## src/rtl/wb_ext_mem_arbiter.sv

```systemverilog
// Round-robin N-master Wishbone arbiter for the external memory port.
// Holds the grant for a whole cyc and aborts stalled transfers with err via a response watchdog.
module wb_ext_mem_arbiter #(
  parameter int unsigned NUM_MASTERS = 2,
  parameter int unsigned AW          = 27,
  parameter int unsigned DW          = 32,
  parameter int unsigned TIMEOUT     = 255
) (
  input  logic                      clk,
  input  logic                      rst,
  input  logic [NUM_MASTERS*AW-1:0] m_adr_i,
  input  logic [NUM_MASTERS*DW-1:0] m_dat_i,
  input  logic [NUM_MASTERS*(DW/8)-1:0] m_sel_i,
  input  logic [NUM_MASTERS-1:0]    m_we_i,
  input  logic [NUM_MASTERS-1:0]    m_cyc_i,
  input  logic [NUM_MASTERS-1:0]    m_stb_i,
  input  logic [NUM_MASTERS*3-1:0]  m_cti_i,
  input  logic [NUM_MASTERS*2-1:0]  m_bte_i,
  output logic [DW-1:0]             m_dat_o,
  output logic [NUM_MASTERS-1:0]    m_ack_o,
  output logic [NUM_MASTERS-1:0]    m_err_o,
  output logic [NUM_MASTERS-1:0]    m_rty_o,
  output logic [AW-1:0]             s_adr_o,
  output logic [DW-1:0]             s_dat_o,
  output logic [DW/8-1:0]           s_sel_o,
  output logic                      s_we_o,
  output logic                      s_cyc_o,
  output logic                      s_stb_o,
  output logic [2:0]                s_cti_o,
  output logic [1:0]                s_bte_o,
  input  logic [DW-1:0]             s_dat_i,
  input  logic                      s_ack_i,
  input  logic                      s_err_i,
  input  logic                      s_rty_i,
  output logic [NUM_MASTERS-1:0]    grant_o,
  output logic                      timeout_o
);

  localparam int unsigned SW      = DW / 8;
  localparam int unsigned IW      = (NUM_MASTERS > 1) ? $clog2(NUM_MASTERS) : 1;
  localparam int unsigned CW      = (TIMEOUT > 0) ? $clog2(TIMEOUT + 1) : 1;
  localparam logic        WDOG_EN = (TIMEOUT != 0);

  typedef enum logic {IDLE, BUSY} state_e;

  state_e                 state_q, state_d;
  logic [NUM_MASTERS-1:0] grant_q, grant_d;
  logic [IW-1:0]          last_q, last_d;
  logic [CW-1:0]          wdog_q, wdog_d;

  logic [AW-1:0] sel_adr;
  logic [DW-1:0] sel_dat;
  logic [SW-1:0] sel_sel;
  logic          sel_we, sel_cyc, sel_stb;
  logic [2:0]    sel_cti;
  logic [1:0]    sel_bte;

  logic          rr_found;
  logic [IW-1:0] rr_pick;
  int unsigned   rr_dist, rr_best;

  logic any_rsp;
  logic abort;

  // Owner's request, zero when nothing is granted
  always_comb begin
    sel_adr = '0;
    sel_dat = '0;
    sel_sel = '0;
    sel_we  = 1'b0;
    sel_cyc = 1'b0;
    sel_stb = 1'b0;
    sel_cti = '0;
    sel_bte = '0;
    for (int unsigned k = 0; k < NUM_MASTERS; k++) begin
      if (grant_q[k]) begin
        sel_adr = m_adr_i[k*AW +: AW];
        sel_dat = m_dat_i[k*DW +: DW];
        sel_sel = m_sel_i[k*SW +: SW];
        sel_we  = m_we_i[k];
        sel_cyc = m_cyc_i[k];
        sel_stb = m_stb_i[k];
        sel_cti = m_cti_i[k*3 +: 3];
        sel_bte = m_bte_i[k*2 +: 2];
      end
    end
  end

  // Pick the requester closest after the previous owner, wrapping
  always_comb begin
    rr_found = 1'b0;
    rr_pick  = '0;
    rr_best  = NUM_MASTERS;
    rr_dist  = 0;
    for (int unsigned k = 0; k < NUM_MASTERS; k++) begin
      rr_dist = (k + NUM_MASTERS - 1 - 32'(last_q)) % NUM_MASTERS;
      if (m_cyc_i[k] && (rr_dist < rr_best)) begin
        rr_best  = rr_dist;
        rr_pick  = IW'(k);
        rr_found = 1'b1;
      end
    end
  end

  assign any_rsp = s_ack_i | s_err_i | s_rty_i;
  // A response arriving on the expiry cycle beats the abort
  assign abort   = WDOG_EN & (state_q == BUSY) & sel_stb & ~any_rsp & (wdog_q == CW'(TIMEOUT));

  assign s_adr_o = sel_adr;
  assign s_dat_o = sel_dat;
  assign s_sel_o = sel_sel;
  assign s_we_o  = sel_we;
  assign s_cti_o = sel_cti;
  assign s_bte_o = sel_bte;
  assign s_cyc_o = sel_cyc & ~abort;
  assign s_stb_o = sel_stb & ~abort;

  assign m_dat_o   = s_dat_i;
  assign m_ack_o   = grant_q & {NUM_MASTERS{s_ack_i & s_stb_o}};
  assign m_rty_o   = grant_q & {NUM_MASTERS{s_rty_i & s_stb_o}};
  assign m_err_o   = grant_q & {NUM_MASTERS{(s_err_i & s_stb_o) | abort}};
  assign grant_o   = grant_q;
  assign timeout_o = abort;

  always_comb begin
    state_d = state_q;
    grant_d = grant_q;
    last_d  = last_q;
    wdog_d  = '0;
    case (state_q)
      IDLE: begin
        if (rr_found) begin
          state_d = BUSY;
          grant_d = NUM_MASTERS'(1) << rr_pick;
          last_d  = rr_pick;
        end
      end
      BUSY: begin
        if (WDOG_EN && s_stb_o && !any_rsp) begin
          wdog_d = wdog_q + CW'(1);
        end
        if (!sel_cyc) begin
          state_d = IDLE;
          grant_d = '0;
        end
      end
      default: begin
        state_d = IDLE;
        grant_d = '0;
      end
    endcase
  end

  always_ff @(posedge clk or posedge rst) begin
    if (rst) begin
      state_q <= IDLE;
      grant_q <= '0;
      last_q  <= IW'(NUM_MASTERS - 1);
      wdog_q  <= '0;
    end else begin
      state_q <= state_d;
      grant_q <= grant_d;
      last_q  <= last_d;
      wdog_q  <= wdog_d;
    end
  end

endmodule

```

## config.mk

```make
export PLATFORM = ihp-sg13g2
export DESIGN_NAME = wb_ext_mem_arbiter
export DESIGN_NICKNAME = d
export VERILOG_FILES = /design/src/rtl/wb_ext_mem_arbiter.sv
export SDC_FILE = /design/constraint.sdc
export NUM_CORES = 1
export LEC_CHECK = 0
export CORE_MARGIN = 17
export CORE_UTILIZATION = 45
export CTS_CLUSTER_DIAMETER = 30
export CTS_CLUSTER_SIZE = 5
export DETAILED_ROUTE_END_ITERATION = 8
export DONT_BUFFER_PORTS = 1
export MAX_ROUTING_LAYER = Metal4
export PLACE_DENSITY = 0.56
export SYNTH_ARGS = -nofsm -noshare
export SYNTH_HDL_FRONTEND = slang
export SYNTH_SLANG_ARGS = --single-unit
```

## constraint.sdc

```tcl
create_clock -name clk -period 1.1 [get_ports clk]
set_input_delay 0.22 -clock clk [delete_from_list [all_inputs] [get_ports clk]]
set_output_delay 0.22 -clock clk [all_outputs]
set_load 0.02 [all_outputs]
```

After elaboration in Yosys (flattened, before gate mapping)
Cells that the tools add are included.
{"block": "totals", "word_cells": 64, "memories": 0, "reg_bits": 12, "mem_bits_ro": 0, "ramBits": 0, "out_inout_bits": 112, "latchBits": 0, "inputBits": 179}
{"block": "classes", "multipliers": 0, "n_lt_le_gt_ge": 2, "div": 0, "n_eq_ne": 3, "n_bitwise": 17, "mux": 28, "shift": 1, "n_addsub": 3, "reduce_logical": 6}
{"op": "$mux 32", "count": 2}
{"op": "$mux 27", "count": 2}
{"op": "$lt 1x32->1", "count": 1}
{"op": "$mux 8", "count": 2}
{"op": "$mux 1", "count": 11}
{"op": "$mux 2", "count": 5}
{"op": "$add 8x1->8 const B", "count": 1}
{"op": "$and 1x1->1", "count": 8}
{"op": "$eq 8x8->1 const B", "count": 1}
{"op": "$mux 4", "count": 2}
{"op": "$and 2x2->2", "count": 3}
{"op": "$mux 3", "count": 2}
{"op": "$ne 2x2->1 const B", "count": 2}
{"op": "$pmux 2 s2", "count": 1}
{"op": "$reduce_and 2->1", "count": 2}
{"op": "$logic_and 1x1->1", "count": 3}
{"op": "$not 1->1", "count": 3}
{"op": "$or 1x1->1", "count": 3}
{"op": "$lt 1x2->1 const B", "count": 1}
{"op": "$pmux 1 s2", "count": 1}
{"op": "$shl 1x1->2 const A", "count": 1}
{"op": "$sub 1x1->1 const A", "count": 2}
{"op": "$logic_not 1->1", "count": 1}

Longest topological paths before layout
Gate-level depths: netlist of run 1.
{"block": "depth", "word_depth": 10, "ltp_mapped": 6, "depth_no_buf": 4}

Least setup slack after synthesis of run 1
No wires, ideal clock.
{"block": "synth_timing", "path_type": "reg-to-output", "start": "reg grant_q[0], in the netlist grant_o[0]", "end": "out m_err_o[1]", "required_ns": 0.880, "stages_incl_launch_ff": 7, "t_arrival_ns": 1.012, "slack_ns": -0.132, "cell_sequence": "dfrbpq_1 nor2b_1 buf_2 a22oi_1 or3_1 buf_4 o21ai_1"}
{"block": "synth_between", "elab_chain_cells": 10}
{"item": "start, declared", "line_no": "47", "source": "logic [NUM_MASTERS-1:0] grant_q, grant_d;"}
{"item": "start signal, assigned", "line_no": "162", "source": "grant_q <= grant_d;"}
{"item": "$mux 1 * (2 in series)", "line_no": "76", "source": "if (grant_q[k]) begin"}
{"item": "$and 1x1->1 (3 in series)", "line_no": "107", "source": "assign abort = WDOG_EN & (state_q == BUSY) & sel_stb & ~any_rsp & (wdog_q == CW'(TIMEOUT));"}
{"item": "$not 1->1", "line_no": "116", "source": "assign s_stb_o = sel_stb & ~abort;"}
{"item": "$and 1x1->1", "line_no": "116"}
{"item": "$and 1x1->1", "line_no": "121", "source": "assign m_err_o = grant_q & {NUM_MASTERS{(s_err_i & s_stb_o) | abort}};"}
{"item": "$or 1x1->1 *", "line_no": "121"}
{"item": "$and 2x2->2 *", "line_no": "121"}
{"item": "end, declared", "line_no": "21", "source": "output logic [NUM_MASTERS-1:0] m_err_o,"}
Mark *: on every way between the ends. The rest lies on a longest branch, timed or not.

Final worst setup path of run 1
{"block": "layout_timing", "start": "reg grant_q[0], in the netlist grant_o[0]", "end": "out s_bte_o[0]"}
{"block": "layout_between", "elab_chain_cells": 2}
{"item": "$mux 2 (2 in series)", "line_no": "76"}
{"item": "end, declared", "line_no": "30", "source": "output logic [1:0] s_bte_o,"}
No other way between the ends.

==> results of run 1 <==
-- per-layer routing --
| layer | GRT usage [%] | wire length (µm) |
|---|---|---|
| Metal4 | 1.52 | 649 |
| Metal5 | - | 0 |
| Metal2 | 28.9 | 5990 |
| Metal3 | 16.9 | 5220 |
-- power by group through the flow --
stage | Combinational [mW] | Clock, mW | Sequential, mW
2_1_floorplan | 1.74 | 0 | 0.754
3_3_place_gp | 3.10 | 0 | 0.740
3_5_place_dp | 3.15 | 0 | 0.743
4_1_cts | 3.65 | 0.211 | 0.734
5_1_grt | 4.33 | 0.229 | 0.740
6_report | 4.14 | 0.207 | 0.734
-- kinds of logic after synthesis --
logic type / synth area share (%)
XOR/XNOR: 3.81
AND/OR/NAND/NOR: 14.5
AO/OA/AOI/OAI: 31.2
buffers and inverters: 28.4
flip-flops: 22.1
-- registers in the layout, summed over array words and instances, names as in the netlist --
register  cells
wdog_q        8
grant_o       2
last_q        1
state_q       1
-- per-stage QoR --
step	instance area [µm²]	hold slack, ns	total power, mW	setup slack [ns]
4_1_cts	3660	0.185	4.60	-0.339
3_3_place_gp	3230	0.301	3.84	-0.312
6_report	3960	0.195	5.08	-0.386
2_1_floorplan	2680	0.280	2.50	-0.0762
3_5_place_dp	3230	0.313	3.89	-0.359
5_1_grt	3960	0.199	5.30	-0.431
-- Yosys cell counts, types with 4 or more instances --
cell type and n:
sg13g2_inv_1 72, sg13g2_nor2b_1 5, sg13g2_buf_1 47, sg13g2_nand2_1 4, sg13g2_xnor2_1 4, sg13g2_nand2b_1 4
sg13g2_a22oi_1 70, sg13g2_dfrbpq_1 12, sg13g2_a21oi_1 4, sg13g2_nor2_1 12, sg13g2_o21ai_1 4
-- final timing paths --
path | from | to | slack (ns) | cells after the start
min in group asynchronous | rst | wdog_q[0]$_DFF_PP0_ | 0.27 | 1
worst max register to register | grant_o[0]$_DFFE_PP0P_ | wdog_q[4]$_DFF_PP0_ | -0.07 | 8
worst max-delay path | grant_o[0]$_DFFE_PP0P_ | s_bte_o[0] | -0.39 | 10
worst min-delay path | m_cyc_i[0] | last_q$_DFFE_PP1P_ | 0.20 | 2
max in group asynchronous | rst | grant_o[0]$_DFFE_PP0P_ | 0.61 | 2
worst min register to register | last_q$_DFFE_PP1P_ | last_q$_DFFE_PP1P_ | 0.32 | 1
-- cell type report --
type / instances / area (µm²)
multi-input combinational: 128 / 1390
timing repair buffer: 63 / 1410
inverter: 72 / 513
fill: 222 / 1520
sequential: 12 / 591
clock buffer: 4 / 50.8
-- timing repair --
item	4_1_cts	5_1_grt
resized for setup	87	43
setup buffers	17	5
endpoints found under the setup margin	84	86
pin swaps	26	32
==> Implementation_results.wiki, run 1 <==
{| class="wikitable"
! Metric !! Value
|-
| Cells along the critical path || nor2b_2 > buf_16 > buf_16 > buf_16 > buf_16 > buf_16 > buf_1 > buf_16 > a22oi_1 > inv_2
|-
| Count of endpoints failing hold in the final timing report || 0
|-
| Result of the run || complete, but fails checks
|-
| Count of antenna diodes in the layout || 0
|-
| Most common cell after layout, fill and taps aside || sg13g2_a22oi_1
|-
| Cell types occupying the most area after synthesis || sg13g2_a22oi_1 29%, sg13g2_dfrbpq_1 22%, sg13g2_inv_1 15%, sg13g2_buf_1 13%, sg13g2_nor2_1 3.3%
|-
| CTS H-tree lvls || 1
|-
| Remaining antenna violation count || 0
|-
| Clock tree skew after final layout || 0.00972 ns
|-
| TritonRoute pass-1 iters || 4
|-
| Worst EP required || 0.88 ns
|-
| Root cell of the clock tree || sg13g2_buf_4
|-
| Reg power frac || 14.4%
|-
| Clock latency at the later pin of the worst-skew pair || about 0.18 ns
|-
| Data arrival at the endpoint of the critical path || about 1.3 ns
|-
| Top cell type by total area after synthesis || sg13g2_a22oi_1
|-
| Post-Synthesis Net Count || 440
|-
| Vias per cell || between 7 and 8
|-
| Max-slew violation total from the final report || 0
|-
| Well tap count || 0
|-
| CP Max Fanout || 4
|-
| Violations in the final reports || negative setup slack
|-
| Setup crit start kind || register
|-
| I/O pins || approximately 290
|-
| RSZ-0062 raised after global routing || yes
|-
| Area delta synth->final || 48.6%
|-
| Flip-flop and latch count after synthesis || 12
|-
| Cell count after synthesis || 261
|-
| Pins over their fanout limit || 0
|-
| Wire length of the first global-routing pass || 15.5 mm
|-
| Worst max-slew margin expressed relative to the limit || between 90 and 100%
|-
| Die Width || 111 µm
|-
| Die Ht || approximately 110 µm
|-
| Overall die area || 12,300 µm²
|-
| Delay of the slowest cell on the worst path || 0.20 ns
|-
| Fraction of layout cells with a size suffix above 1 || between 40% and 50%
|-
| Total length of routed wires || approximately 12 mm
|-
| Final Instance Count excl. Fillers || 279
|-
| DR vias || a little under 2,000
|-
| Type of the most critical hold path || in -> reg
|-
| Power Dens Cells || between 1000 and 1500 nW/µm²
|-
| Most frequent cells in the layout || 70 x sg13g2_a22oi_1, 67 x sg13g2_inv_2, 24 x sg13g2_buf_1
|-
| WL/cell || ~42 µm
|-
| Number of buffers added to fix hold violations after cts || 0
|-
| Clock power share || between 4 and 5%
|-
| Final total negative setup slack || -17.41 ns
|-
| Initial DRC Count || approximately 150
|-
| Antenna violations before repair || 0
|-
| Post-layout net count || approximately 460
|-
| Static leakage || between 150 and 200 nW
|-
| Predominant post-synthesis flop cell || sg13g2_dfrbpq_1
|-
| Clock transition at path regs || roughly 0.04 ns
|-
| Maximum number of pins on one net before global-route repair || 9
|-
| Mean Syn Cell Area || 10.2 µm²
|-
| HPWL after DPL || 9.15 mm
|-
| Final Cycle Share || 135%
|-
| Count of input and output buffers || 0
|-
| Synthesized area || approximately 2700 µm²
|-
| Fraction of the yosys area taken by sequential cells || about 22%
|-
| Worst path buffer plus inverter count || 8
|-
| Number of rows created at floorplan || 19
|-
| Num CTS Buffers || 3
|-
| Sw frac || about 44%
|-
| Minimum period implied by the final worst setup slack || around 1.5 ns
|-
| Post-layout worst setup margin || -0.386 ns
|-
| Internal Pwr Total || between 2 and 3 mW
|-
| Portion of synthesized cell area occupied by the leading cell type || roughly 29%
|-
| Max Buffers Root-to-Sink || 2
|-
| Measured slew at the worst slew-check pin || between 0.15 and 0.2 ns
|-
| Most numerous cell on the critical path || sg13g2_buf_16
|-
| Cell class contributing the biggest share of worst-path delay || buffers and inverters
|-
| DP Cell Count || approximately 260
|-
| Final core utilization || between 70 and 80%
|-
| GRT Residual Overflow || 0
|-
| Yosys warns || 1
|-
| Residual DRC || 0
|-
| Max-capacitance violation count || 0
|-
| Worst vdd ir || a little over 0.009 V
|-
| Via count of the first global-routing pass || between 1,500 and 2,000
|-
| Startpoint-to-endpoint class of the critical path || reg -> out
|-
| Initial Util || about 50%
|-
| Count of unique library cells instantiated by Yosys || 22
|-
| Placer's final routability congestion estimate || approximately 0.79
|-
| Setup Viol. Count Final || 81
|-
| Portion of total power attributed to combinational logic || 81.5%
|-
| FMAX || approximately 670 MHz
|-
| Net switching component of the power || approximately 2.3 mW
|-
| Total GRT Usage || between 10% and 20%
|-
| Critical-path cell with the highest stage delay || sg13g2_dfrbpq_2
|-
| Total core area || approximately 5500 µm²
|-
| CTS tree || built
|-
| Element type at the critical path end || output port
|-
| Clock Sinks || 12
|}
Power figures use the tool's default switching activity.
==> run 2, diff against run 1 <==
--- a/config.mk
+++ b/config.mk
@@ -13,6 +13,7 @@
 export DONT_BUFFER_PORTS = 1
 export MAX_ROUTING_LAYER = Metal4
 export PLACE_DENSITY = 0.56
+export REMOVE_ABC_BUFFERS = 1
 export SYNTH_ARGS = -nofsm -noshare
 export SYNTH_HDL_FRONTEND = slang
 export SYNTH_SLANG_ARGS = --single-unit
==> run 2 against run 1 <==
The flow still finishes with violations (negative setup slack). Die area unchanged. Clock power down 9.7%. Register-to-register slack better by 0.11 ns. Final area down 1.1%. Worst hold slack worse by 0.0052 ns. Worst setup slack worse by 0.026 ns. Sequential cell count unchanged. Sequential share of layout area up 0.11 points. Total power up 0.15%. Largest power group unchanged.
==> Implementation_results.wiki, run 2 (same netlist as run 1, synthesis figures left out) <==
{| class="wikitable"
! Metric !! Value
|-
| Result of the run || complete, but fails checks
|-
| Violations in the final reports || negative setup slack
|-
| Placed cell areas || about 3000 µm²
|-
| Count of endpoints failing hold in the final timing report || 0
|-
| Type of the most critical hold path || in -> reg
|-
| Clock power share || around 3.7%
|-
| Portion of total power attributed to combinational logic || between 80% and 90%
|-
| Max-capacitance violation count || 0
|-
| Reg power frac || about 14%
|-
| DR vias || ~2,100
|-
| Clock latency at the later pin of the worst-skew pair || ~0.17 ns
|-
| Most frequent cells in the layout || 70 x sg13g2_a22oi_1, 64 x sg13g2_inv_2, 25 x sg13g2_buf_1
|-
| Sw frac || ~44%
|-
| Pins over their fanout limit || 0
|-
| Final Instance Count excl. Fillers || about 280
|-
| Initial DRC Count || 123
|-
| Beginning of the worst hold path || m_cyc_i[0]
|-
| Path depth of the worst reg2reg path || 7
|-
| DP Cell Count || around 250
|-
| TritonRoute pass-1 iters || 4
|-
| Die Ht || 111 µm
|-
| Finished Cell Area || about 3900 µm²
|-
| Area delta synth->final || 47.0%
|-
| Final core utilization || slightly above 70%
|-
| GRT Residual Overflow || 0
|-
| Wire length of the first global-routing pass || approximately 18 mm
|-
| FMAX || ~660 MHz
|-
| Minimum period implied by the final worst setup slack || 1.51 ns
|-
| Clock Sinks || 12
|-
| Max Buffers Root-to-Sink || 2
|-
| Element type at the critical path end || output port
|-
| Remaining antenna violation count || 0
|-
| Number of flip-flops under the largest register name || 8
|-
| Vias per cell || ~7.5
|-
| Count of input and output buffers || 0
|-
| CTS H-tree lvls || 1
|-
| CP Max Fanout || 7
|-
| Data arrival at the endpoint of the critical path || between 1 and 1.5 ns
|-
| Via count of the first global-routing pass || about 1,800
|-
| Well tap count || 0
|-
| Overall die area || approximately 12,000 µm²
|-
| Number of filler instances in the final layout || ~240
|-
| Internal Pwr Total || roughly 2.8 mW
|-
| RSZ-0062 raised after global routing || yes
|-
| Count of antenna diodes in the layout || 0
|-
| Post-layout net count || 460
|-
| Total GRT Usage || about 20%
|-
| Residual DRC || 0
|-
| Placer's final routability congestion estimate || 0.936
|-
| Static leakage || roughly 150 nW
|-
| Total core area || 5480 µm²
|-
| Net switching component of the power || approximately 2.2 mW
|-
| Measured slew at the worst slew-check pin || 0.191 ns
|-
| Register Area || 590 µm²
|-
| Clock transition at path regs || ~0.040 ns
|-
| Reg2Reg Capture Point || wdog_q[6]$_DFF_PP0_
|-
| Die Width || roughly 110 µm
|-
| Fraction of layout cells with a size suffix above 1 || between 40% and 50%
|-
| Root cell of the clock tree || sg13g2_buf_4
|-
| Maximum number of pins on one net before global-route repair || 9
|-
| Setup crit start kind || register
|-
| Final total negative setup slack || -18.14 ns
|-
| Worst Hold Path EP || last_q$_DFFE_PP1P_
|-
| CTS tree || built
|-
| Startpoint-to-endpoint class of the critical path || reg -> out
|-
| Clock tree skew after final layout || approximately 0.0014 ns
|-
| WL/cell || ~52 µm
|-
| HPWL after DPL || around 12 mm
|-
| Worst setup slack before clock tree synthesis || -0.410 ns
|-
| Max-slew violation total from the final report || 0
|-
| Setup Viol. Count Final || about 70
|-
| Power Dens Cells || between 1000 and 1500 nW/µm²
|-
| Number of rows created at floorplan || 19
|-
| Final Cycle Share || 137%
|-
| Antenna violations before repair || 0
|-
| Worst reg2reg startpoint || grant_o[0]$_DFFE_PP0P_
|-
| I/O pins || 291
|-
| Num CTS Buffers || 3
|-
| Area of the multi-input gates || about 1300 µm²
|-
| Worst EP required || 0.88 ns
|-
| Total length of routed wires || around 15 mm
|-
| Initial Util || between 40 and 50%
|-
| Worst max-slew margin expressed relative to the limit || between 90 and 100%
|-
| Post-layout worst setup margin || -0.412 ns
|-
| Register ranked first by flip-flop count || wdog_q
|-
| Number of buffers added to fix hold violations after cts || 0
|-
| Worst reg2reg setup slack || 0.04 ns
|-
| Most common cell after layout, fill and taps aside || sg13g2_a22oi_1
|-
| Hold Path Depth || 2
|-
| Worst vdd ir || ~0.017 V
|}
==> run 2: cell count changes in the layout (fill, tap and decap cells not counted), moves of 2 or more <==
cell           change
sg13g2_inv_1       +3
sg13g2_nor2_2     -10
sg13g2_buf_8       -2
sg13g2_nor2_1     +10
sg13g2_inv_2       -3
==> run 2: worst max path at each step <==
stage | start | to | slack (ns)
after floorplan | grant_o[1]$_DFFE_PP0P_ | m_err_o[1] | -2.40
after global placement | grant_o[0]$_DFFE_PP0P_ | s_cti_o[0] | -0.38
after detailed placement | grant_o[0]$_DFFE_PP0P_ | s_dat_o[0] | -0.41
after CTS | grant_o[0]$_DFFE_PP0P_ | s_dat_o[0] | -0.37
after global routing | grant_o[0]$_DFFE_PP0P_ | s_dat_o[9] | -0.48
final | grant_o[0]$_DFFE_PP0P_ | s_dat_o[9] | -0.41
==> run 2: what timing repair did <==
| action | in CTS | in global routing |
|---|---|---|
| resized for setup | 97 | 31 |
| pin swaps | 23 | 15 |
| setup buffers | 19 | 7 |
| setup endpoints to repair | 81 | 81 |
==> run 2: routing by layer <==
| metal | global-route usage (%) | wire length, µm |
|---|---|---|
| Metal2 | 33.1 | 6260 |
| Metal3 | 24.9 | 7270 |
| Metal4 | 0.856 | 1020 |
| Metal5 | - | 0 |
==> run 2: worst max-delay path, stage by stage (launching register included) <==
cell,delay [ns]
sg13g2_dfrbpq_1,0.19
sg13g2_nor2b_2,0.10
sg13g2_buf_8,0.08
sg13g2_buf_16,0.07
sg13g2_buf_16,0.07
sg13g2_buf_16,0.07
sg13g2_buf_16,0.07
sg13g2_buf_16,0.07
sg13g2_buf_1,0.11
sg13g2_buf_16,0.10
sg13g2_a22oi_1,0.12
sg13g2_inv_2,0.09
==> run 2: final cells by class <==
type | count | share of cell area [%]
Inverter | 72 | 13.0
Timing Repair Buffer | 64 | 36.5
Sequential cell | 12 | 15.0
Clock buffer | 3 | 1.11
Multi-Input combinational cell | 128 | 34.4
==> run 2: stage by stage <==
| step | total power, mW | hold slack [ns] |
|---|---|---|
| 2_1_floorplan | 2.42 | 0.283 |
| 3_3_place_gp | 3.53 | 0.299 |
| 3_5_place_dp | 3.56 | 0.309 |
| 4_1_cts | 4.56 | 0.183 |
| 5_1_grt | 5.28 | 0.190 |
| 6_report | 5.09 | 0.190 |
==> run 2: power by group through the flow <==
stage / Sequential, mW / Clock, mW / Combinational, mW
after floorplan: 0.877 / 0 / 1.54
after global placement: 0.723 / 0 / 2.80
after detailed placement: 0.728 / 0 / 2.83
after CTS: 0.725 / 0.192 / 3.64
after global routing: 0.731 / 0.208 / 4.34
final: 0.725 / 0.187 / 4.17
==> run 3, diff against run 2 <==
--- a/config.mk
+++ b/config.mk
@@ -5,14 +5,16 @@
 export SDC_FILE = /design/constraint.sdc
 export NUM_CORES = 1
 export LEC_CHECK = 0
+export CELL_PAD_IN_SITES_DETAIL_PLACEMENT = 0
+export CELL_PAD_IN_SITES_GLOBAL_PLACEMENT = 1
 export CORE_MARGIN = 17
-export CORE_UTILIZATION = 45
+export CORE_UTILIZATION = 37
 export CTS_CLUSTER_DIAMETER = 30
 export CTS_CLUSTER_SIZE = 5
 export DETAILED_ROUTE_END_ITERATION = 8
 export DONT_BUFFER_PORTS = 1
 export MAX_ROUTING_LAYER = Metal4
-export PLACE_DENSITY = 0.56
+export PLACE_DENSITY = 0.77
 export REMOVE_ABC_BUFFERS = 1
 export SYNTH_ARGS = -nofsm -noshare
 export SYNTH_HDL_FRONTEND = slang
==> run 3 against run 2 <==
The run still ends with negative setup slack unresolved. Final area shrank 3.5%. Clock skew grew 0.0014 ns. Non-clock buffer count increased by 3. Worst setup slack gained 0.26 ns. Critical path type unchanged. Critical endpoint is now m_err_o[0]. Highest routed layer unchanged.
==> Implementation_results.wiki, run 3 (same netlist as run 1, synthesis figures left out) <==
{| class="wikitable"
! Metric !! Value
|-
| Result of the run || complete, but fails checks
|-
| Violations in the final reports || negative setup slack
|-
| Number of buffers added to fix hold violations after cts || 0
|-
| Clock Sinks || 12
|-
| CTS H-tree lvls || 1
|-
| TritonRoute pass-1 iters || 4
|-
| Power Dens Cells || around 1300 nW/µm²
|-
| Register ranked first by flip-flop count || wdog_q
|-
| Final total negative setup slack || -2.26 ns
|-
| Maximum number of pins on one net before global-route repair || 9
|-
| RSZ-0062 raised after global routing || yes
|-
| Post-layout net count || 463
|-
| Fin Hold WS || around 0.19 ns
|-
| DR vias || approximately 2,000
|-
| Setup crit start kind || register
|-
| Area delta synth->final || 41.8%
|-
| Via count of the first global-routing pass || between 1,500 and 2,000
|-
| Setup Viol. Count Final || 58
|-
| Total GRT Usage || between 10% and 20%
|-
| FMAX || about 800 MHz
|-
| I/O pins || around 290
|-
| Max Buffers Root-to-Sink || 2
|-
| Worst vdd ir || between 0.01 and 0.015 V
|-
| HPWL after DPL || about 13 mm
|-
| CP Max Fanout || 2
|-
| Wire length of the first global-routing pass || approximately 18 mm
|-
| Clock latency at the later pin of the worst-skew pair || 0.17 ns
|-
| Initial Util || 39.8%
|-
| Number of flip-flops under the largest register name || 8
|-
| Max-capacitance violation count || 0
|-
| Static leakage || approximately 220 nW
|-
| Max-slew violation total from the final report || 0
|-
| Data arrival at the endpoint of the critical path || 1.03 ns
|-
| Count of endpoints failing hold in the final timing report || 0
|-
| Die Width || 119 µm
|-
| Clock transition at path regs || around 0.040 ns
|-
| Total core area || roughly 6700 µm²
|-
| Worst EP required || approximately 0.88 ns
|-
| Clock tree skew after final layout || 0.00286 ns
|-
| Number of rows created at floorplan || 21
|-
| Final Instance Count excl. Fillers || 282
|-
| Most common cell after layout, fill and taps aside || sg13g2_a22oi_1
|-
| Count of antenna diodes in the layout || 0
|-
| Final Cycle Share || 114%
|-
| Fraction of layout cells with a size suffix above 1 || a little over two fifths
|-
| Element type at the critical path end || output port
|-
| Die Ht || 119 µm
|-
| Overall die area || ~14,000 µm²
|-
| Remaining antenna violation count || 0
|-
| Root cell of the clock tree || sg13g2_buf_4
|-
| Measured slew at the worst slew-check pin || around 0.19 ns
|-
| Num CTS Buffers || 3
|-
| Startpoint-to-endpoint class of the critical path || reg -> out
|-
| Well tap count || 0
|-
| Vias per cell || 6.92
|-
| DP Cell Count || ~270
|-
| Placer's final routability congestion estimate || roughly 0.92
|-
| WL/cell || between 50 and 60 µm
|-
| Most frequent cells in the layout || 70 x sg13g2_a22oi_1, 69 x sg13g2_inv_2, 26 x sg13g2_buf_1
|-
| Initial DRC Count || between 100 and 150
|-
| Minimum period implied by the final worst setup slack || ~1.2 ns
|-
| CTS tree || built
|-
| Pins over their fanout limit || 0
|-
| Final core utilization || 56.4%
|-
| Total length of routed wires || 14.5 mm
|-
| Antenna violations before repair || 0
|-
| Count of input and output buffers || 0
|-
| Worst max-slew margin expressed relative to the limit || between 90% and 100%
|-
| Post-layout worst setup margin || -0.150 ns
|-
| Residual DRC || 0
|-
| Type of the most critical hold path || in -> reg
|-
| GRT Residual Overflow || 0
|}
-- run 3: cell count changes in the layout (fill, tap and decap cells not counted), sizes merged --
cell / before / now
buf: 67 / 70
-- run 3: path summary, 6_finish.rpt --
check / end / cells past startpoint / slack, ns / startpoint
setup / recovery: m_err_o[0] / 6 / -0.15 / wdog_q[6]$_DFF_PP0_
hold / removal: state_q$_DFF_PP0_ / 2 / 0.19 / m_cyc_i[1]
setup reg to reg: wdog_q[0]$_DFF_PP0_ / 5 / 0.12 / grant_o[0]$_DFFE_PP0P_
hold reg to reg: last_q$_DFFE_PP1P_ / 1 / 0.32 / last_q$_DFFE_PP1P_
max in group asynchronous: last_q$_DFFE_PP1P_ / 2 / 0.61 / rst
min in group asynchronous: wdog_q[0]$_DFF_PP0_ / 1 / 0.30 / rst
-- run 3: layer usage --
metal | GRT usage, % | wire length (µm) | vias to the layer above
Metal1 | - | - | 886
Metal2 | 31.9 | 7080 | 977
Metal3 | 19.5 | 6760 | 88
Metal4 | 0 | 661 | 0
Metal5 | - | 0 | -
-- run 3: final cells by class --
class                      instances  area [µm²]
clock buffer                       3        43.5
fill                             387        2920
sequential                        12         593
inverter                          72         517
multi-input combinational        128        1350
timing repair buffer              67        1280
-- run 3: repair_timing --
| action | CTS | global route |
|---|---|---|
| setup buffers | 9 | 8 |
| pin swaps | 54 | 31 |
| setup endpoints to repair | 75 | 76 |
| hold endpoints to repair | 0 | 0 |
| gates resized for setup | 117 | 31 |
-- run 3: power by group --
part | internal [mW] | total, mW | switching, mW
clock | 0.100 | 0.191 | 0.0907
combinational | 1.84 | 3.86 | 2.02
sequential | 0.690 | 0.721 | 0.0310
total | 2.63 | 4.77 | 2.14
-- run 3: stage by stage --
step                      worst slack [ns]  area, µm²  power, mW
after global placement              0.0193       2780       3.11
after CTS                           -0.132       3530       4.35
after floorplan                      -2.40       2300       2.42
after global routing                -0.225       3780       4.99
final                               -0.150       3780       4.77
after detailed placement          -0.00640       2780       3.11
-- run 3: critical path, stage by stage (launching register included) --
cell,delay [ns]
sg13g2_dfrbpq_1,0.19
sg13g2_nand4_1,0.20
sg13g2_nor4_2,0.17
sg13g2_buf_1,0.11
sg13g2_nor2_1,0.04
sg13g2_nor2b_1,0.05
sg13g2_buf_2,0.11
